Note: the PDK is modified. The flow below ran on ASAP7 with modified .lib files, in which the cells' delays, pin capacitances and power were randomly rescaled. The results are therefore not those of the original ASAP7. The other PDK files (.lef, .gds, wire RC) are unchanged.

===== config.mk =====
export PLATFORM = asap7
export DESIGN_NAME = fp32_maxmin_reduce
export DESIGN_NICKNAME = d
export VERILOG_FILES = /design/src/rtl/fp32_maxmin_reduce.sv
export SDC_FILE = /design/constraint.sdc
export NUM_CORES = 1
export LEC_CHECK = 0
export BUFFER_PORTS_ARGS = -buffer_cell BUFx2_ASAP7_75t_R
export CAP_MARGIN = 20
export CORE_MARGIN = 0.75
export CORE_UTILIZATION = 51
export CORNER = WC
export CTS_CLUSTER_DIAMETER = 40
export DETAILED_ROUTE_END_ITERATION = 6
export PLACE_DENSITY_LB_ADDON = 0.12
export SYNTH_ARGS = -nofsm -noshare
export SYNTH_HDL_FRONTEND = slang
export SYNTH_SLANG_ARGS = --single-unit
export WC_NLDM_LIB_FILES = /design/modified/asap7sc7p5t_AO_RVT_SS_nldm_211120.lib /design/modified/asap7sc7p5t_INVBUF_RVT_SS_nldm_220122.lib /design/modified/asap7sc7p5t_OA_RVT_SS_nldm_211120.lib /design/modified/asap7sc7p5t_SIMPLE_RVT_SS_nldm_211120.lib /design/modified/asap7sc7p5t_SEQ_RVT_SS_nldm_220123.lib

===== constraint.sdc =====
# times in ps, capacitances in fF
create_clock -name clk -period 1480 [get_ports clk]
set_clock_uncertainty 5 [all_clocks]
set_input_delay 148 -clock clk [delete_from_list [all_inputs] [get_ports clk]]
set_output_delay 148 -clock clk [all_outputs]
set_load 1 [all_outputs]

===== src/rtl/fp32_maxmin_reduce.sv =====
// Vector max/min reduction sequencer: pairs a running accumulator with each new
// FP32 element, issues it to the external compare stage and folds the result back.
module fp32_maxmin_reduce #(
    parameter int CNT_W   = 16,
    parameter int TIMEOUT = 15
) (
    input  logic             clk,
    input  logic             rst,
    input  logic             i_start,
    input  logic             i_is_max,
    input  logic             i_valid,
    input  logic [31:0]      i_data,
    input  logic             i_last,
    output logic             o_ready,
    output logic             o_cmp_valid,
    output logic             o_cmp_is_max,
    output logic [31:0]      o_cmp_a,
    output logic [31:0]      o_cmp_b,
    input  logic             i_cmp_res_valid,
    input  logic [31:0]      i_cmp_res,
    output logic             o_res_valid,
    output logic [31:0]      o_res,
    output logic [CNT_W-1:0] o_res_cnt,
    output logic             o_busy,
    output logic             o_err
);

    localparam logic [2:0] S_IDLE  = 3'd0;
    localparam logic [2:0] S_FIRST = 3'd1;
    localparam logic [2:0] S_WAIT  = 3'd2;
    localparam logic [2:0] S_CMP   = 3'd3;
    localparam logic [2:0] S_DONE  = 3'd4;

    localparam int              TMO_W    = $clog2(TIMEOUT + 1);
    localparam logic [TMO_W-1:0] TMO_LAST = TMO_W'(TIMEOUT - 1);

    logic [2:0]       state;
    logic             is_max_q;
    logic             last_q;
    logic             err_q;
    logic [31:0]      acc;
    logic [CNT_W-1:0] cnt;
    logic [CNT_W-1:0] cnt_inc;
    logic [TMO_W-1:0] tmo;
    logic             accept;
    logic             data_is_nan;

    assign o_ready     = (state == S_FIRST) || (state == S_WAIT);
    assign o_busy      = (state != S_IDLE);
    assign accept      = i_valid & o_ready;
    assign cnt_inc     = (&cnt) ? cnt : cnt + CNT_W'(1);
    assign data_is_nan = (i_data[30:23] == 8'hFF) && (i_data[22:0] != 23'd0);

    always_ff @(posedge clk) begin
        if (rst) begin
            state        <= S_IDLE;
            is_max_q     <= 1'b0;
            last_q       <= 1'b0;
            err_q        <= 1'b0;
            acc          <= '0;
            cnt          <= '0;
            tmo          <= '0;
            o_cmp_valid  <= 1'b0;
            o_cmp_is_max <= 1'b0;
            o_cmp_a      <= '0;
            o_cmp_b      <= '0;
            o_res_valid  <= 1'b0;
            o_res        <= '0;
            o_res_cnt    <= '0;
            o_err        <= 1'b0;
        end else begin
            // NOTE: non-blocking throughout so every branch sees pre-edge state;
            // the pulse outputs default low here and are raised for one cycle below.
            o_cmp_valid <= 1'b0;
            o_res_valid <= 1'b0;
            o_err       <= 1'b0;

            case (state)
                S_IDLE: begin
                    if (i_start) begin
                        is_max_q <= i_is_max;
                        cnt      <= '0;
                        state    <= S_FIRST;
                    end
                end
                S_FIRST: begin
                    if (accept) begin
                        cnt <= CNT_W'(1);
                        if (i_last) begin
                            // A lone element never passes the comparator, so NaN is canonicalised here.
                            acc   <= data_is_nan ? 32'hFFFF_FFFF : i_data;
                            state <= S_DONE;
                        end else begin
                            acc   <= i_data;
                            state <= S_WAIT;
                        end
                    end
                end
                S_WAIT: begin
                    if (accept) begin
                        o_cmp_a      <= acc;
                        o_cmp_b      <= i_data;
                        o_cmp_is_max <= is_max_q;
                        o_cmp_valid  <= 1'b1;
                        last_q       <= i_last;
                        cnt          <= cnt_inc;
                        tmo          <= '0;
                        state        <= S_CMP;
                    end
                end
                S_CMP: begin
                    if (i_cmp_res_valid) begin
                        acc   <= i_cmp_res;
                        state <= last_q ? S_DONE : S_WAIT;
                    end else if (tmo == TMO_LAST) begin
                        acc   <= 32'hFFFF_FFFF;
                        err_q <= 1'b1;
                        state <= S_DONE;
                    end else begin
                        tmo <= tmo + TMO_W'(1);
                    end
                end
                S_DONE: begin
                    o_res_valid <= 1'b1;
                    o_res       <= acc;
                    o_res_cnt   <= cnt;
                    o_err       <= err_q;
                    err_q       <= 1'b0;
                    state       <= S_IDLE;
                end
                default: state <= S_IDLE;
            endcase
        end
    end

endmodule


===== asap7_excerpts/config.mk =====
# Some lines of asap7/config.mk
# A value set with ?= is a default, which the design's own settings replace.
export DONT_USE_CELLS          = *x1p*_ASAP7* *xp*_ASAP7*
export DONT_USE_CELLS          += SDF* ICG*
export MIN_ROUTING_LAYER       ?= M2
export MIN_CLK_ROUTING_LAYER   ?= M4
export MAX_ROUTING_LAYER       ?= M7

===== asap7_excerpts/tech.lef =====
# Some lines of asap7/lef/asap7_tech_1x_201209.lef
LAYER M1
  TYPE ROUTING ;
  DIRECTION VERTICAL ;
  PITCH 0.036 ;
  WIDTH 0.018 ;
END M1
LAYER M2
  TYPE ROUTING ;
  DIRECTION HORIZONTAL ;
  WIDTH 0.018 ;
  PITCH 0.045 0.036 ;
END M2
LAYER M3
  TYPE ROUTING ;
  DIRECTION VERTICAL ;
  PITCH 0.036 ;
  WIDTH 0.018 ;
END M3
LAYER M4
  TYPE ROUTING ;
  DIRECTION HORIZONTAL ;
  PITCH 0.048 ;
  WIDTH 0.024 ;
END M4
LAYER M5
  TYPE ROUTING ;
  DIRECTION VERTICAL ;
  PITCH 0.048 ;
  WIDTH 0.024 ;
END M5
LAYER M6
  TYPE ROUTING ;
  DIRECTION HORIZONTAL ;
  PITCH 0.064 ;
  WIDTH 0.032 ;
END M6
LAYER M7
  TYPE ROUTING ;
  DIRECTION VERTICAL ;
  PITCH 0.064 ;
  WIDTH 0.032 ;
  TYPE ROUTING ;
  DIRECTION VERTICAL ;
END M7
# Some lines of asap7/lef/asap7sc7p5t_28_R_1x_220121a.lef
SITE asap7sc7p5t
  CLASS CORE ;
  SIZE 0.054 BY 0.270 ;
END asap7sc7p5t

===== asap7_excerpts/setRC.tcl =====
# Some lines of asap7/setRC.tcl
# Resistance in kohm and capacitance in fF, per um of wire. Final timing uses extracted values instead.
set_layer_rc -layer M2 -resistance 4.62311E-02 -capacitance 1.84542E-01
set_layer_rc -layer M3 -resistance 3.63251E-02 -capacitance 1.53955E-01
set_layer_rc -layer M4 -resistance 2.03083E-02 -capacitance 1.89434E-01
set_layer_rc -layer M5 -resistance 1.93005E-02 -capacitance 1.71593E-01
set_layer_rc -layer M6 -resistance 1.18619E-02 -capacitance 1.76146E-01
set_layer_rc -layer M7 -resistance 1.25311E-02 -capacitance 1.47030E-01
set_wire_rc -signal -resistance 3.23151E-02 -capacitance 1.73323E-01
set_wire_rc -clock -resistance 5.13971E-02 -capacitance 1.44549E-01

===== asap7_excerpts/modified/cells.lib =====
/* modified .lib (not the original values) */
/* Excerpt of the modified library that the flow read. It holds, for a selection of cell families,
   the type with the most total area after synthesis of the first run. It also covers part of the
   worst setup path after synthesis of the first run. Delay tables are given for some arcs of that
   path, cut to the rows and columns near its slews and loads. Where several tables fit an arc's
   edges, the slowest sets its delay; tables that set no delay on this path are left out. The other
   tables are samples, cut to their first index points. All files have the units and conditions of
   the first. Other cells, attributes and tables are omitted. */
/* /design/modified/asap7sc7p5t_AO_RVT_SS_nldm_211120.lib (modified) */
library (asap7sc7p5t_AO_RVT_SS_nldm_211120) {
  delay_model : table_lookup;
  capacitive_load_unit (1,ff);
  leakage_power_unit : "1pW";
  time_unit : "1ps";
  voltage_unit : "1V";
  nom_voltage : 0.63;
  lu_table_template (delay_template_7x7_x1) {
    variable_1 : input_net_transition;
    variable_2 : total_output_net_capacitance;
  }
  cell (AOI21x1_ASAP7_75t_R) {
    area : 0.11664;
    leakage_power () {
      value : 1700.24;
    }
    pin (Y) {
      direction : output;
      function : "(!A1 * !B) + (!A2 * !B)";
      timing () {
        related_pin : "A2";
        timing_sense : negative_unate;
        timing_type : combinational;
        cell_fall (delay_template_7x7_x1) {
          index_1 ("40, 80, 160, 320");
          index_2 ("0.36, 0.72");
          values ( \
            "13.8267, 15.6572", \
            "18.0918, 20.5135", \
            "23.6799, 27.0101", \
            "31.155, 35.7121" \
          );
        }
      }
    }
    pin (A1) {
      direction : input;
      capacitance : 1.15298;
      rise_capacitance : 1.14331;
      fall_capacitance : 1.15298;
    }
    pin (A2) {
      direction : input;
      capacitance : 0.991594;
      rise_capacitance : 0.991594;
      fall_capacitance : 0.989075;
    }
    pin (B) {
      direction : input;
      capacitance : 1.19431;
      rise_capacitance : 1.19431;
      fall_capacitance : 1.19195;
    }
  }
}
/* /design/modified/asap7sc7p5t_INVBUF_RVT_SS_nldm_220122.lib (modified) */
library (asap7sc7p5t_INVBUF_RVT_SS_nldm_211120) {
  lu_table_template (delay_template_7x7_x1) {
    variable_1 : input_net_transition;
    variable_2 : total_output_net_capacitance;
  }
  power_lut_template (power_template_7x7_x1) {
    variable_1 : input_transition_time;
    variable_2 : total_output_net_capacitance;
  }
  cell (BUFx2_ASAP7_75t_R) {
    area : 0.0729;
    leakage_power () {
      value : 1433.28;
    }
    pin (Y) {
      direction : output;
      function : "A";
      timing () {
        related_pin : "A";
        timing_sense : positive_unate;
        timing_type : combinational;
        cell_rise (delay_template_7x7_x1) {
          index_1 ("20, 40, 80");
          index_2 ("2.88, 5.76, 11.52");
          values ( \
            "47.1283, 60.0855, 85.1302", \
            "56.2745, 69.2437, 94.176", \
            "70.1309, 83.27, 108.378" \
          );
        }
      }
      internal_power () {
        related_pin : "A";
        rise_power (power_template_7x7_x1) {
          index_1 ("5, 10");
          index_2 ("1.44, 2.88");
          values ( \
            "0.204032, 0.213325", \
            "0.201211, 0.210193" \
          );
        }
      }
    }
    pin (A) {
      direction : input;
      capacitance : 0.440655;
      rise_capacitance : 0.440655;
      fall_capacitance : 0.440546;
    }
  }
  cell (INVx1_ASAP7_75t_R) {
    area : 0.04374;
    leakage_power () {
      value : 424.295;
    }
    pin (Y) {
      direction : output;
      function : "!A";
      timing () {
        related_pin : "A";
        timing_sense : negative_unate;
        timing_type : combinational;
        cell_rise (delay_template_7x7_x1) {
          index_1 ("5, 10");
          index_2 ("0.72, 1.44, 2.88");
          values ( \
            "7.45202, 10.9675, 17.909", \
            "8.77913, 12.3188, 19.2683" \
          );
        }
      }
    }
    pin (A) {
      direction : input;
      capacitance : 0.486163;
      rise_capacitance : 0.486163;
      fall_capacitance : 0.485614;
    }
  }
}
/* /design/modified/asap7sc7p5t_OA_RVT_SS_nldm_211120.lib (modified) */
library (asap7sc7p5t_OA_RVT_SS_nldm_211120) {
  lu_table_template (delay_template_7x7_x1) {
    variable_1 : input_net_transition;
    variable_2 : total_output_net_capacitance;
  }
  power_lut_template (power_template_7x7_x1) {
    variable_1 : input_transition_time;
    variable_2 : total_output_net_capacitance;
  }
  cell (OA211x2_ASAP7_75t_R) {
    area : 0.11664;
    leakage_power () {
      value : 2154.93;
    }
    pin (Y) {
      direction : output;
      function : "(A1 * B * C) + (A2 * B * C)";
      timing () {
        related_pin : "C";
        timing_sense : positive_unate;
        timing_type : combinational;
        when : "(A1 * A2 * B)";
        cell_fall (delay_template_7x7_x1) {
          index_1 ("20, 40, 80");
          index_2 ("1.44, 2.88");
          values ( \
            "71.1018, 78.5265", \
            "79.8607, 87.2438", \
            "97.6281, 104.918" \
          );
        }
      }
      internal_power () {
        related_pin : "C";
        when : "(!A1 * A2 * B)";
        rise_power (power_template_7x7_x1) {
          index_1 ("5, 10");
          index_2 ("1.44, 2.88");
          values ( \
            "0.151414, 0.155382", \
            "0.150702, 0.154682" \
          );
        }
      }
    }
    pin (A1) {
      direction : input;
      capacitance : 0.393691;
      rise_capacitance : 0.391547;
      fall_capacitance : 0.393691;
    }
    pin (A2) {
      direction : input;
      capacitance : 0.418821;
      rise_capacitance : 0.418821;
      fall_capacitance : 0.418429;
    }
    pin (B) {
      direction : input;
      capacitance : 0.3175;
      rise_capacitance : 0.3175;
      fall_capacitance : 0.313143;
    }
    pin (C) {
      direction : input;
      capacitance : 0.326386;
      rise_capacitance : 0.326386;
      fall_capacitance : 0.320394;
    }
  }
}
/* /design/modified/asap7sc7p5t_SIMPLE_RVT_SS_nldm_211120.lib (modified) */
library (asap7sc7p5t_SIMPLE_RVT_SS_nldm_211120) {
  lu_table_template (delay_template_7x7_x1) {
    variable_1 : input_net_transition;
    variable_2 : total_output_net_capacitance;
  }
  cell (AND2x2_ASAP7_75t_R) {
    area : 0.08748;
    leakage_power () {
      value : 2439.14;
    }
    pin (Y) {
      direction : output;
      function : "(A * B)";
      timing () {
        related_pin : "A";
        timing_sense : positive_unate;
        timing_type : combinational;
        cell_rise (delay_template_7x7_x1) {
          index_1 ("5, 10");
          index_2 ("1.44, 2.88");
          values ( \
            "32.298, 38.7741", \
            "33.9256, 40.3985" \
          );
        }
      }
    }
    pin (A) {
      direction : input;
      capacitance : 0.407221;
      rise_capacitance : 0.407221;
      fall_capacitance : 0.39781;
    }
    pin (B) {
      direction : input;
      capacitance : 0.446253;
      rise_capacitance : 0.445798;
      fall_capacitance : 0.446253;
    }
  }
  cell (NAND2x1_ASAP7_75t_R) {
    area : 0.08748;
    leakage_power () {
      value : 907.711;
    }
    pin (Y) {
      direction : output;
      function : "(!A) + (!B)";
      timing () {
        related_pin : "B";
        timing_sense : negative_unate;
        timing_type : combinational;
        cell_rise (delay_template_7x7_x1) {
          index_1 ("40, 80, 160");
          index_2 ("1.44, 2.88, 5.76");
          values ( \
            "27.3306, 36.4769, 53.7803", \
            "36.5603, 48.9417, 67.6894", \
            "49.3604, 66.526, 92.2412" \
          );
        }
      }
    }
    pin (A) {
      direction : input;
      capacitance : 1.10063;
      rise_capacitance : 1.10063;
      fall_capacitance : 1.06198;
    }
    pin (B) {
      direction : input;
      capacitance : 1.10009;
      rise_capacitance : 1.09998;
      fall_capacitance : 1.10009;
    }
  }
  cell (NOR2x1_ASAP7_75t_R) {
    area : 0.08748;
    leakage_power () {
      value : 811.518;
    }
    pin (Y) {
      direction : output;
      function : "(!A * !B)";
      timing () {
        related_pin : "B";
        timing_sense : negative_unate;
        timing_type : combinational;
        cell_rise (delay_template_7x7_x1) {
          index_1 ("20, 40");
          index_2 ("0.72, 1.44");
          values ( \
            "19.156, 24.6466", \
            "23.7721, 31.1598" \
          );
        }
      }
    }
    pin (A) {
      direction : input;
      capacitance : 1.19406;
      rise_capacitance : 1.15963;
      fall_capacitance : 1.19406;
    }
    pin (B) {
      direction : input;
      capacitance : 1.21368;
      rise_capacitance : 1.21368;
      fall_capacitance : 1.21149;
    }
  }
  cell (OR3x1_ASAP7_75t_R) {
    area : 0.08748;
    leakage_power () {
      value : 745.079;
    }
    pin (Y) {
      direction : output;
      function : "(A) + (B) + (C)";
      timing () {
        related_pin : "A";
        timing_sense : positive_unate;
        timing_type : combinational;
        cell_rise (delay_template_7x7_x1) {
          index_1 ("5, 10, 20");
          index_2 ("0.72, 1.44, 2.88");
          values ( \
            "16.1707, 20.2673, 28.1172", \
            "17.6366, 21.7534, 29.6403", \
            "20.5602, 24.6551, 32.4524" \
          );
        }
      }
    }
    pin (A) {
      direction : input;
      capacitance : 0.554671;
      rise_capacitance : 0.554671;
      fall_capacitance : 0.553923;
    }
    pin (B) {
      direction : input;
      capacitance : 0.516012;
      rise_capacitance : 0.509352;
      fall_capacitance : 0.516012;
    }
    pin (C) {
      direction : input;
      capacitance : 0.516538;
      rise_capacitance : 0.507515;
      fall_capacitance : 0.516538;
    }
  }
  cell (XNOR2x2_ASAP7_75t_R) {
    area : 0.16038;
    leakage_power () {
      value : 3279.96;
    }
    pin (Y) {
      direction : output;
      function : "(A * B) + (!A * !B)";
      timing () {
        related_pin : "A";
        timing_sense : positive_unate;
        timing_type : combinational;
        when : "B";
        cell_rise (delay_template_7x7_x1) {
          index_1 ("5, 10");
          index_2 ("1.44, 2.88, 5.76");
          values ( \
            "24.4917, 29.0116, 36.8213", \
            "25.5081, 30.0297, 37.8401" \
          );
        }
      }
    }
    pin (A) {
      direction : input;
      capacitance : 0.875125;
      rise_capacitance : 0.874336;
      fall_capacitance : 0.875125;
    }
    pin (B) {
      direction : input;
      capacitance : 0.833027;
      rise_capacitance : 0.833027;
      fall_capacitance : 0.750439;
    }
  }
}
/* /design/modified/asap7sc7p5t_SEQ_RVT_SS_nldm_220123.lib (modified) */
library (asap7sc7p5t_SEQ_RVT_SS_nldm_220123) {
  lu_table_template (delay_template_7x7) {
    variable_1 : input_net_transition;
    variable_2 : total_output_net_capacitance;
  }
  power_lut_template (passive_power_template_7x1) {
    variable_1 : input_transition_time;
  }
  cell (DFFHQNx1_ASAP7_75t_R) {
    area : 0.2916;
    leakage_power () {
      value : 3746.41;
    }
    pin (QN) {
      direction : output;
      function : "IQN";
      timing () {
        related_pin : "CLK";
        timing_sense : non_unate;
        timing_type : rising_edge;
        cell_rise (delay_template_7x7) {
          index_1 ("5, 10");
          index_2 ("0.72, 1.44");
          values ( \
            "86.8058, 96.4337", \
            "89.0826, 98.704" \
          );
        }
      }
    }
    pin (CLK) {
      direction : input;
      capacitance : 0.549365;
      rise_capacitance : 0.549277;
      fall_capacitance : 0.549365;
      internal_power () {
        when : "(!D * !QN)";
        fall_power (passive_power_template_7x1) {
          index_1 ("5, 10");
          values ( \
            "0.491919, 0.489627" \
          );
        }
      }
    }
    pin (D) {
      direction : input;
      capacitance : 0.645413;
      rise_capacitance : 0.645413;
      fall_capacitance : 0.637948;
    }
    ff (IQN,IQNN) {
      clocked_on : "CLK";
      next_state : "!D";
    }
  }
}

# results with the modified .lib
* Cells and area after synthesis of the first run, for the excerpt's cell types *
instances and area
  library cell      number  area of all instances (µm²)
  DFFHQNx1          174     50.738
  OA211x2           151     17.613
  BUFx2             201     14.653
  NAND2x1           118     10.323
  INVx1             166     7.261
  OR3x1             49      4.287
  AOI21x1           31      3.616
  NOR2x1            14      1.225
  AND2x2            8       0.700
  XNOR2x2           1       0.160
  other types (29)  122     13.341
  total             1,035   123.915

* Cell delays on the worst setup path before layout of the first run *
Ideal clock, no wire load.

launch
  path kind = input-to-reg
  arrival at the input port = 148.0 ps

arcs
  library cell  pins     edges         input slew (ps)  fanout  load (fF)  arc delay (ps)  output arrival (ps)
  BUFx2         A to Y   fall to fall  0.0              5       3.83       44.6            192.6
  NOR2x1        B to Y   fall to rise  35.3             1       1.15       26.9            219.5
  AOI22x1       B2 to Y  rise to fall  34.2             10      6.29       39.8            259.3
  NAND2x1       B to Y   fall to rise  60.1             6       3.77       48.3            307.6
  BUFx2         A to Y   rise to rise  62.9             10      9.92       95.3            402.9
  AOI21x1       A2 to Y  rise to fall  101.7            1       0.32       19.3            422.2
  OA211x2       C to Y   fall to fall  22.6             1       0.44       67.1            489.4
  BUFx2         A to Y   fall to fall  22.9             1       0.64       42.0            531.4

at the end point
  arrival = 531.4 ps
  data required time = 1,462.9 ps
  path slack = 931.5 ps

# results with the modified .lib
==> results of run 1 <==
## cell usage after synthesis (all sizes together), types with 3 or more instances
master / count / share of area
AOI22: 3 / 0.0035
OAI21: 7 / 0.0066
AO21: 19 / 0.013
OA21: 14 / 0.012
BUF: 220 / 0.14
AO32: 3 / 0.0028
OR5: 4 / 0.0039
AND3: 8 / 0.0058
NOR2: 16 / 0.012
NAND2: 119 / 0.084
INV: 166 / 0.059
AOI21: 31 / 0.029
DFFHQN: 174 / 0.41
OR4: 12 / 0.0099
AND2: 8 / 0.0056
OR3: 50 / 0.035
OR2: 11 / 0.0078
AND4: 6 / 0.0051
OA211: 151 / 0.14
## logic make-up (layout without fill, tap and decap cells)
group	count (synthesis)	count (layout)
AO/OA/AOI/OAI	237	237
XOR/XNOR	1	1
buffers and inverters	386	395
flip-flops	174	174
AND/OR/NAND/NOR	237	237
## registers in the layout (all words and copies together) (netlist names), 3 cells and up
| name | count |
|---|---|
| acc | 32 |
| o_cmp_a | 32 |
| o_cmp_b | 32 |
| o_res | 32 |
| cnt | 16 |
| o_res_cnt | 16 |
| tmo | 4 |
| state | 3 |
## cell type report
| type | instances | share of cell area |
|---|---|---|
| Sequential cell | 174 | 0.381 |
| Multi-Input combinational cell | 475 | 0.370 |
| Timing Repair Buffer | 197 | 0.110 |
| Inverter | 166 | 0.0548 |
| Clock inverter | 15 | 0.0338 |
| Clock buffer | 17 | 0.0253 |
| Tap cell | 114 | 0.0250 |
## per-stage QoR
stage,power [mW],utilization,hold WS (ps),area [um2],instances
2_1_floorplan,0.186,-,91.6,124,1035
3_3_place_gp,0.190,0.523,96.7,125,1126
3_5_place_dp,0.190,0.523,96.7,125,1126
4_1_cts,0.314,0.556,28.1,133,1158
5_1_grt,0.321,0.556,20.6,133,1158
6_report,0.313,0.556,32.6,133,1158
## report_power, final
| part | leakage, nW | internal [mW] | switching [mW] | total [mW] |
|---|---|---|---|---|
| Combinational | 1050 | 0.0268 | 0.0197 | 0.0476 |
| Sequential | 530 | 0.131 | 0.00548 | 0.137 |
| Clock | 80.9 | 0.0728 | 0.0558 | 0.129 |
## critical path, delay by kind of cell (launching register included)
kind                   cells  cell delay (ps)
buffers and inverters      2              248
flip-flops                 1              157
AND/OR/NAND/NOR            5              285
## layer usage
metal | global-route usage | vias to the layer above | share of wire
M7 | 0 | - | 0
M6 | 0 | 0 | 0
M5 | 0.0311 | 0 | 0.040
M4 | 0.0416 | 116 | 0.10
M3 | 0.171 | 480 | 0.41
M2 | 0.267 | 4270 | 0.45
M1 | - | 3243 | -
## cells in the final DEF (no fill, tap or decap), types with 3 or more instances in the layout
| cell | n |
|---|---|
| BUFx3 | 7 |
| AOI22x1 | 3 |
| OR4x1 | 12 |
| OAI21x1 | 7 |
| CKINVDCx11 | 4 |
| OR2x2 | 11 |
| NOR2x1 | 14 |
| AND3x1 | 7 |
| OA211x2 | 151 |
| OR5x1 | 3 |
| DFFHQNx1 | 174 |
| CKINVDCx6p67 | 3 |
| BUFx2 | 187 |
| OR3x1 | 49 |
| AOI21x1 | 31 |
| OA21x2 | 14 |
| AO21x1 | 19 |
| AND4x1 | 5 |
| BUFx10 | 16 |
| AO32x1 | 3 |
| INVx1 | 165 |
| NAND2x1 | 118 |
| AND2x2 | 8 |
## worst min-delay path by stage
| stage | startpoint | to | cells after the start |
|---|---|---|---|
| final | i_data[31] | acc[31] | 2 |
| after detailed placement | err_q | err_q | 1 |
| after CTS | i_data[7] | o_cmp_b[7] | 2 |
| after global placement | err_q | err_q | 1 |
| after global routing | i_data[14] | o_cmp_b[14] | 2 |
| after floorplan | err_q | err_q | 1 |
==> results.json, run 1 <==
{
  "run_status": "completed",
  "ctsResizeCount": 0,
  "async_flop_share": 0,
  "critPathMaxFanout": 61,
  "required_ps": 1613,
  "synthFlopType": "DFFHQNx1",
  "arrival_ps": 894,
  "regToRegSetupSlack_ps": 719,
  "seq_area_um2": 50.7,
  "multiInputGateArea_um2": 49.2,
  "place_ws_ps": 747,
  "dp_hpwl_um": 1760,
  "slew_violations": 0,
  "io-pin-count": 189,
  "cts_setup_buffers": 0,
  "post-route-drc-count": 0,
  "port_buffers": 188,
  "synth_seq_cells": 174,
  "place.gp.congestion": 0.575,
  "wl_m3_um": 1010,
  "fillers": 1317,
  "antenna_left": 0,
  "start_util": 0.518,
  "ctsHoldBuffers": 0,
  "vias": 8109,
  "netlist_instances": 1035,
  "drt-vias-per-instance": 7.00,
  "p_leak_nw": 1660,
  "slowest_delay_ps": 157,
  "rsz0062_at_grt": "false",
  "finalSetupViolations": 0,
  "grt_max_degree": 70,
  "syn_area_per_cell_um2": 0.120,
  "yosys.cell_types.count": 39,
  "wl_per_cell_um": 2.13,
  "powerDensity_mw_per_mm2": 2350,
  "m2Wirelength_um": 1100,
  "crit_end": "tmo[1]",
  "worstReg2RegStart": "state[0]",
  "fmax_mhz": 1310,
  "relSlewSlack": 0.130,
  "final_nets": 1102,
  "worst_slack_ps": 719,
  "crit_slowest_cell": "DFFHQNx1",
  "synthSimpleGateAreaFrac": 0.175,
  "route.m4.wl_um": 253,
  "min_period_ps": 761,
  "first_pass_iters": 4,
  "cts_sinks": 174,
  "fp.dieW_um": 17.1,
  "grt_overflow_total": 0,
  "synth_fa_ha_area_frac": 0,
  "antenna_cells": 0,
  "cp_cell_sequence": "NAND2x1 > OR3x1 > BUFx6f > BUFx6f > AND2x2 > OR3x1 > AND4x1",
  "areaGrowthSynthToFinish_pct": 7.35,
  "synth-xor-area-share": 0.00129,
  "fin_tns_setup_ps": 0,
  "dieArea_um2": 292,
  "num_rows": 57,
  "worst-r2r-cell-count": 7,
  "die_h_um": 17.1,
  "cts-root-buf": "BUFx4",
  "r2r-end": "tmo[1]",
  "clock_latency_ps": 171,
  "drtIter0Drc": 221,
  "synth_comb_area_leader": "compound AO/OA/AOI/OAI gates",
  "clk_pin_slew_ps": 41,
  "grt_pass1_wl_um": 3770,
  "hold_viol": 0,
  "synth_area_um2": 124,
  "htree_levels": 4,
  "routed_wl_um": 2470,
  "syn-num-nets": 1106,
  "hp-class": "in -> reg",
  "clockBufferDepth": 2,
  "yosysSeqAreaShare": 0.409,
  "crit_path_start_kind": "flop",
  "synth-compound-area-share": 0.220,
  "max-vdd-ir-drop_v": 0.000941,
  "grt_pass1_vias": 7326,
  "yosys_warnings": 1,
  "drv_cap": 0,
  "core_area_um2": 239,
  "track_usage": 0.103,
  "crit_path_end_kind": "flop",
  "cp-startpoint": "state[0]",
  "tightest_slew_ps": 279,
  "drive_gt1_frac": 0.409,
  "cts_tree": "done",
  "min_period_over_period": 0.514,
  "numCtsBuffers": 17,
  "critPathKind": "reg -> reg"
}
No activity file was read; power rests on OpenSTA's default activity.
==> run 2: changes to the inputs <==
==> constraint.sdc (replaced) <==
# times in ps, capacitances in fF
create_clock -name clk -period 780 [get_ports clk]
set_clock_uncertainty 5 [all_clocks]
set_input_delay 78 -clock clk [delete_from_list [all_inputs] [get_ports clk]]
set_output_delay 78 -clock clk [all_outputs]
set_load 1 [all_outputs]
# results with the modified .lib
==> run 2 against run 1 <==
Net effect:
- die area is the same
- power is 90% higher
- worst hold slack got worse by 21 ps
- design area up 4.5%
- non-clock buffer count up 97
- setup slack worse by 570 ps
- combinational power is 110% higher
- via count increased by 6.2%
- count of clock-buffer cells in the layout unchanged
- critical path depth is the same
- routed wire length increased by 2.6%
- global-route usage rose by 0.14 points
==> results.json, run 2 (same netlist as run 1, synthesis figures left out) <==
{
  "pwr-share-comb": 0.168,
  "cts_tree": "done",
  "cts-root-buf": "BUFx4",
  "crit_path_end_kind": "flop",
  "min_period_over_period": 0.808,
  "grt_max_degree": 112,
  "wl_per_cell_um": 2.02,
  "fin_tns_setup_ps": 0,
  "utilization": 0.581,
  "grt_pass1_wl_um": 3850,
  "r2r-end": "acc[0]",
  "routed_wl_um": 2530,
  "wl_m3_um": 1090,
  "start_util": 0.518,
  "numCtsBuffers": 17,
  "power.internal_uw": 441,
  "power_uw": 594,
  "grt_pass1_vias": 7827,
  "regToRegSetupSlack_ps": 150,
  "seqPwrFrac": 0.434,
  "fp.dieW_um": 17.1,
  "mostFrequentLayoutCell": "BUFx2",
  "drive_gt1_frac": 0.459,
  "io-pin-count": 189,
  "port_buffers": 188,
  "cts_sinks": 174,
  "m2Wirelength_um": 1110,
  "dp_hpwl_um": 1750,
  "hold_viol": 0,
  "run_status": "completed",
  "hold_end": "state[2]",
  "finalSetupViolations": 0,
  "htree_levels": 4,
  "die_h_um": 17.1,
  "clock_latency_ps": 170,
  "switchingPower_uw": 152,
  "place.gp.congestion": 0.558,
  "crit_slowest_cell": "DFFHQNx1",
  "core_area_um2": 239,
  "clockBufferDepth": 2,
  "clkPwrFrac": 0.397,
  "first_pass_iters": 4,
  "cp_num_buf_inv": 3,
  "areaGrowthSynthToFinish_pct": 12.2,
  "rsz0062_at_grt": "false",
  "track_usage": 0.104,
  "required_ps": 939,
  "critPathMaxFanout": 23,
  "worstReg2RegStart": "state[0]",
  "fillers": 1304,
  "slowest_delay_ps": 160,
  "fmax_mhz": 1590,
  "slew_violations": 0,
  "cp_cell_sequence": "INVx1 > AND2x2 > NAND2x1 > BUFx3 > AOI21x1 > OA211x2 > BUFx2",
  "max-vdd-ir-drop_v": 0.00181,
  "final_cell_mix": "BUFx2, DFFHQNx1, INVx1",
  "post-route-drc-count": 0,
  "worst-r2r-cell-count": 7,
  "grt_overflow_total": 0,
  "min_period_ps": 630,
  "final_nets": 1199,
  "relSlewSlack": 0.0642,
  "antenna_cells": 0,
  "sw_frac_of_total": 0.256,
  "antenna_left": 0,
  "clk_pin_slew_ps": 39,
  "drt-vias-per-instance": 6.86,
  "hp-class": "in -> reg",
  "critPathKind": "reg -> reg",
  "drtIter0Drc": 201,
  "route.m4.wl_um": 233,
  "num_rows": 57,
  "tightest_slew_ps": 299,
  "p_leak_nw": 1740,
  "vias": 8608,
  "dieArea_um2": 292,
  "placedCellCount": 1131,
  "powerDensity_mw_per_mm2": 4270,
  "min_from": "i_last",
  "fin_cells": 1255,
  "ctsResizeCount": 0,
  "cpLargestDelayFamily": "buffers and inverters",
  "drv_cap": 0,
  "worstHoldPathCells": 4,
  "whs_ps": 11.1,
  "arrival_ps": 789,
  "crit_path_start_kind": "flop"
}
==> run 2: cell count changes in the layout (fill, tap and decap cells not counted), sizes merged <==
cell,before,now
BUF,214,311
CKINVDC,11,6
INV,170,175
==> run 2: routing by layer <==
layer | share of wire | track usage
M2 | 0.44 | 0.271
M3 | 0.43 | 0.179
M4 | 0.092 | 0.0327
M5 | 0.036 | 0.0335
M6 | 0 | 0
M7 | 0 | 0
==> run 2: worst max path at each step <==
stage / from / end / slack [ps] / cells after the start
final: state[0] / acc[0] / 150 / 7
after global routing: state[0] / acc[1] / 126 / 7
after CTS: state[0] / acc[31] / 155 / 7
after detailed placement: state[1] / state[1] / 177 / 7
after global placement: state[1] / state[1] / 181 / 7
after floorplan: cnt[2] / cnt[13] / 238 / 9
==> run 2: final cells by class <==
cell class | count | area, um2 | share of cell area
flip-flops and latches | 174 | 50.7 | 0.365
multi-input cells | 475 | 49.2 | 0.354
repair buffers | 294 | 21.9 | 0.157
inverters | 166 | 7.29 | 0.0524
clock buffers | 17 | 3.37 | 0.0242
well taps | 114 | 3.32 | 0.0239
clock inverters | 15 | 3.28 | 0.0236
==> run 2: repair_timing <==
action	CTS	global route
hold buffers	76	16
setup buffers	0	0
endpoints found under the hold margin	61	21
==> run 2: per-stage QoR <==
step           instance area, um2  setup slack [ps]
2_1_floorplan                 124               238
3_3_place_gp                  126               181
3_5_place_dp                  126               177
6_report                      139               150
4_1_cts                       138               155
5_1_grt                       139               126
==> run 2: worst min-delay path: cells and delay by family <==
| family | cells | cell delay, ps |
|---|---|---|
| buf+inv | 2 | 79 |
| compound gates | 1 | 30 |
| simple gates | 1 | 28 |
==> run 2: power groups by stage <==
stage	clock network [mW]	logic, mW	registers, mW
after floorplan	0	0.0860	0.265
after global placement	0	0.0900	0.268
after detailed placement	0	0.0902	0.268
after CTS	0.238	0.0986	0.258
after global routing	0.245	0.105	0.259
final	0.236	0.100	0.258
==> run 3: changes to the inputs <==
==> constraint.sdc (replaced) <==
# times in ps, capacitances in fF
create_clock -name clk -period 620 [get_ports clk]
set_clock_uncertainty 5 [all_clocks]
set_input_delay 62 -clock clk [delete_from_list [all_inputs] [get_ports clk]]
set_output_delay 62 -clock clk [all_outputs]
set_load 1 [all_outputs]
# results with the modified .lib
==> run 3 against run 2 <==
Net effect:
- sequential power up 25%
- fmax up 10%
- utilization up 1.8 points
- non-clock buffer count up 42
- cell count up 3.3%
- global-route usage up 0.47 points
- combinational power up 33%
- routed wire length up 2.8%
- critical endpoint is now acc[15]
- largest cell class unchanged
==> results.json, run 3 (same netlist as run 1, synthesis figures left out) <==
{
  "power.internal_uw": 571,
  "arrival_ps": 707,
  "slew_violations": 0,
  "hold_viol": 0,
  "port_buffers": 188,
  "place.gp.congestion": 0.579,
  "grt_overflow_total": 0,
  "cp_cell_sequence": "BUFx3 > NOR2x1 > AOI22x1 > NAND2x1 > BUFx3 > AOI21x1 > OA211x2 > BUFx2",
  "crit_path_start_kind": "flop",
  "htree_levels": 4,
  "cts_setup_buffers": 0,
  "track_usage": 0.109,
  "grt_use_m2": 0.281,
  "whs_ps": 6.31,
  "globalRoutem4Util": 0.0381,
  "critPathMaxFanout": 18,
  "worst_slack_ps": 49.1,
  "hp-class": "in -> reg",
  "io-pin-count": 189,
  "antenna_left": 0,
  "seqPwrFrac": 0.420,
  "ctsHoldBuffers": 112,
  "rsz0062_at_grt": "false",
  "vias": 8862,
  "pwr-share-comb": 0.172,
  "dieArea_um2": 292,
  "min_period_over_period": 0.921,
  "power_uw": 770,
  "die_h_um": 17.1,
  "drv_cap": 0,
  "num_rows": 57,
  "min_period_ps": 571,
  "run_status": "completed",
  "utilization": 0.599,
  "post-route-drc-count": 0,
  "tightest_slew_ps": 218,
  "cp_num_buf_inv": 3,
  "cts_tree": "done",
  "m3_usage": 0.191,
  "antenna_cells": 0,
  "cp_common_cell": "BUFx3",
  "drt-vias-per-instance": 6.83,
  "fmax_mhz": 1750,
  "numCtsBuffers": 17,
  "drive_gt1_frac": 0.478,
  "switchingPower_uw": 197,
  "busiest_layer": "M2",
  "final_nets": 1241,
  "place_ws_ps": 83.5,
  "crit_path_end_kind": "flop",
  "grt_pass1_wl_um": 4030,
  "powerDensity_mw_per_mm2": 5370,
  "worstHoldPathCells": 4,
  "areaGrowthSynthToFinish_pct": 15.7,
  "crit_slowest_cell": "DFFHQNx1",
  "fin_tns_setup_ps": 0,
  "required_ps": 756,
  "drtIter0Drc": 190,
  "fp.dieW_um": 17.1,
  "routed_wl_um": 2600,
  "first_pass_iters": 5,
  "mostFrequentLayoutCell": "BUFx2",
  "cts-root-buf": "BUFx4",
  "dp_hpwl_um": 1830,
  "max-vdd-ir-drop_v": 0.00228,
  "sw_frac_of_total": 0.256,
  "slowest_delay_ps": 107,
  "final_cell_mix": "BUFx2, DFFHQNx1, INVx1",
  "finalSetupViolations": 0,
  "core_area_um2": 239,
  "clock_latency_ps": 169,
  "cpLargestDelayFamily": "buffers and inverters",
  "start_util": 0.518,
  "cp.depth": 8,
  "cts_sinks": 174,
  "grt_pass1_vias": 7999,
  "fillers": 1279,
  "critPathKind": "reg -> reg",
  "clockBufferDepth": 2,
  "clk_pin_slew_ps": 40,
  "worst-r2r-cell-count": 8,
  "grt_max_degree": 58,
  "relSlewSlack": 0.318,
  "ctsResizeCount": 0,
  "wl_per_cell_um": 2.01,
  "clkPwrFrac": 0.408,
  "p_leak_nw": 1800
}
run 3: per-layer routing:
metal	vias up	wire, um	part of all wire
M7	-	0	0
M6	0	0	0
M5	0	83	0.032
M4	113	264	0.10
M3	539	1140	0.44
M2	4689	1110	0.43
M1	3521	-	-
run 3: stage by stage:
stage / cells / instance area [um2]
6_report: 1297 / 143
5_1_grt: 1297 / 143
4_1_cts: 1289 / 143
3_5_place_dp: 1145 / 127
3_3_place_gp: 1145 / 127
2_1_floorplan: 1035 / 124
run 3: path summary, 6_finish.rpt:
check             slack (ps)        to  startpoint
setup / recovery          49   acc[15]    state[1]
hold / removal             6  state[1]     i_start
setup reg to reg          49   acc[15]    state[1]
hold reg to reg           90     o_err       err_q
run 3: worst register-to-register path: stages, from the launching register on:
cell and delay, ps:
DFFHQNx1 107, BUFx3 80, NOR2x1 47, AOI22x1 60, NAND2x1 35, BUFx3 92
AOI21x1 30, OA211x2 50, BUFx2 37
run 3: final cells by class:
class | instances | area [um2] | area share
Clock inverter | 14 | 3.86 | 0.0270
Clock buffer | 18 | 3.57 | 0.0249
Inverter | 166 | 7.29 | 0.0508
Multi-Input combinational cell | 475 | 49.2 | 0.343
Sequential cell | 174 | 50.7 | 0.354
Timing Repair Buffer | 336 | 25.4 | 0.177
Tap cell | 114 | 3.32 | 0.0232
run 3: power groups by stage:
stage	registers [mW]	logic [mW]	clock network (mW)
2_1_floorplan	0.334	0.108	0
3_3_place_gp	0.336	0.117	0
3_5_place_dp	0.336	0.117	0
4_1_cts	0.323	0.132	0.316
5_1_grt	0.324	0.139	0.325
6_report	0.323	0.133	0.314
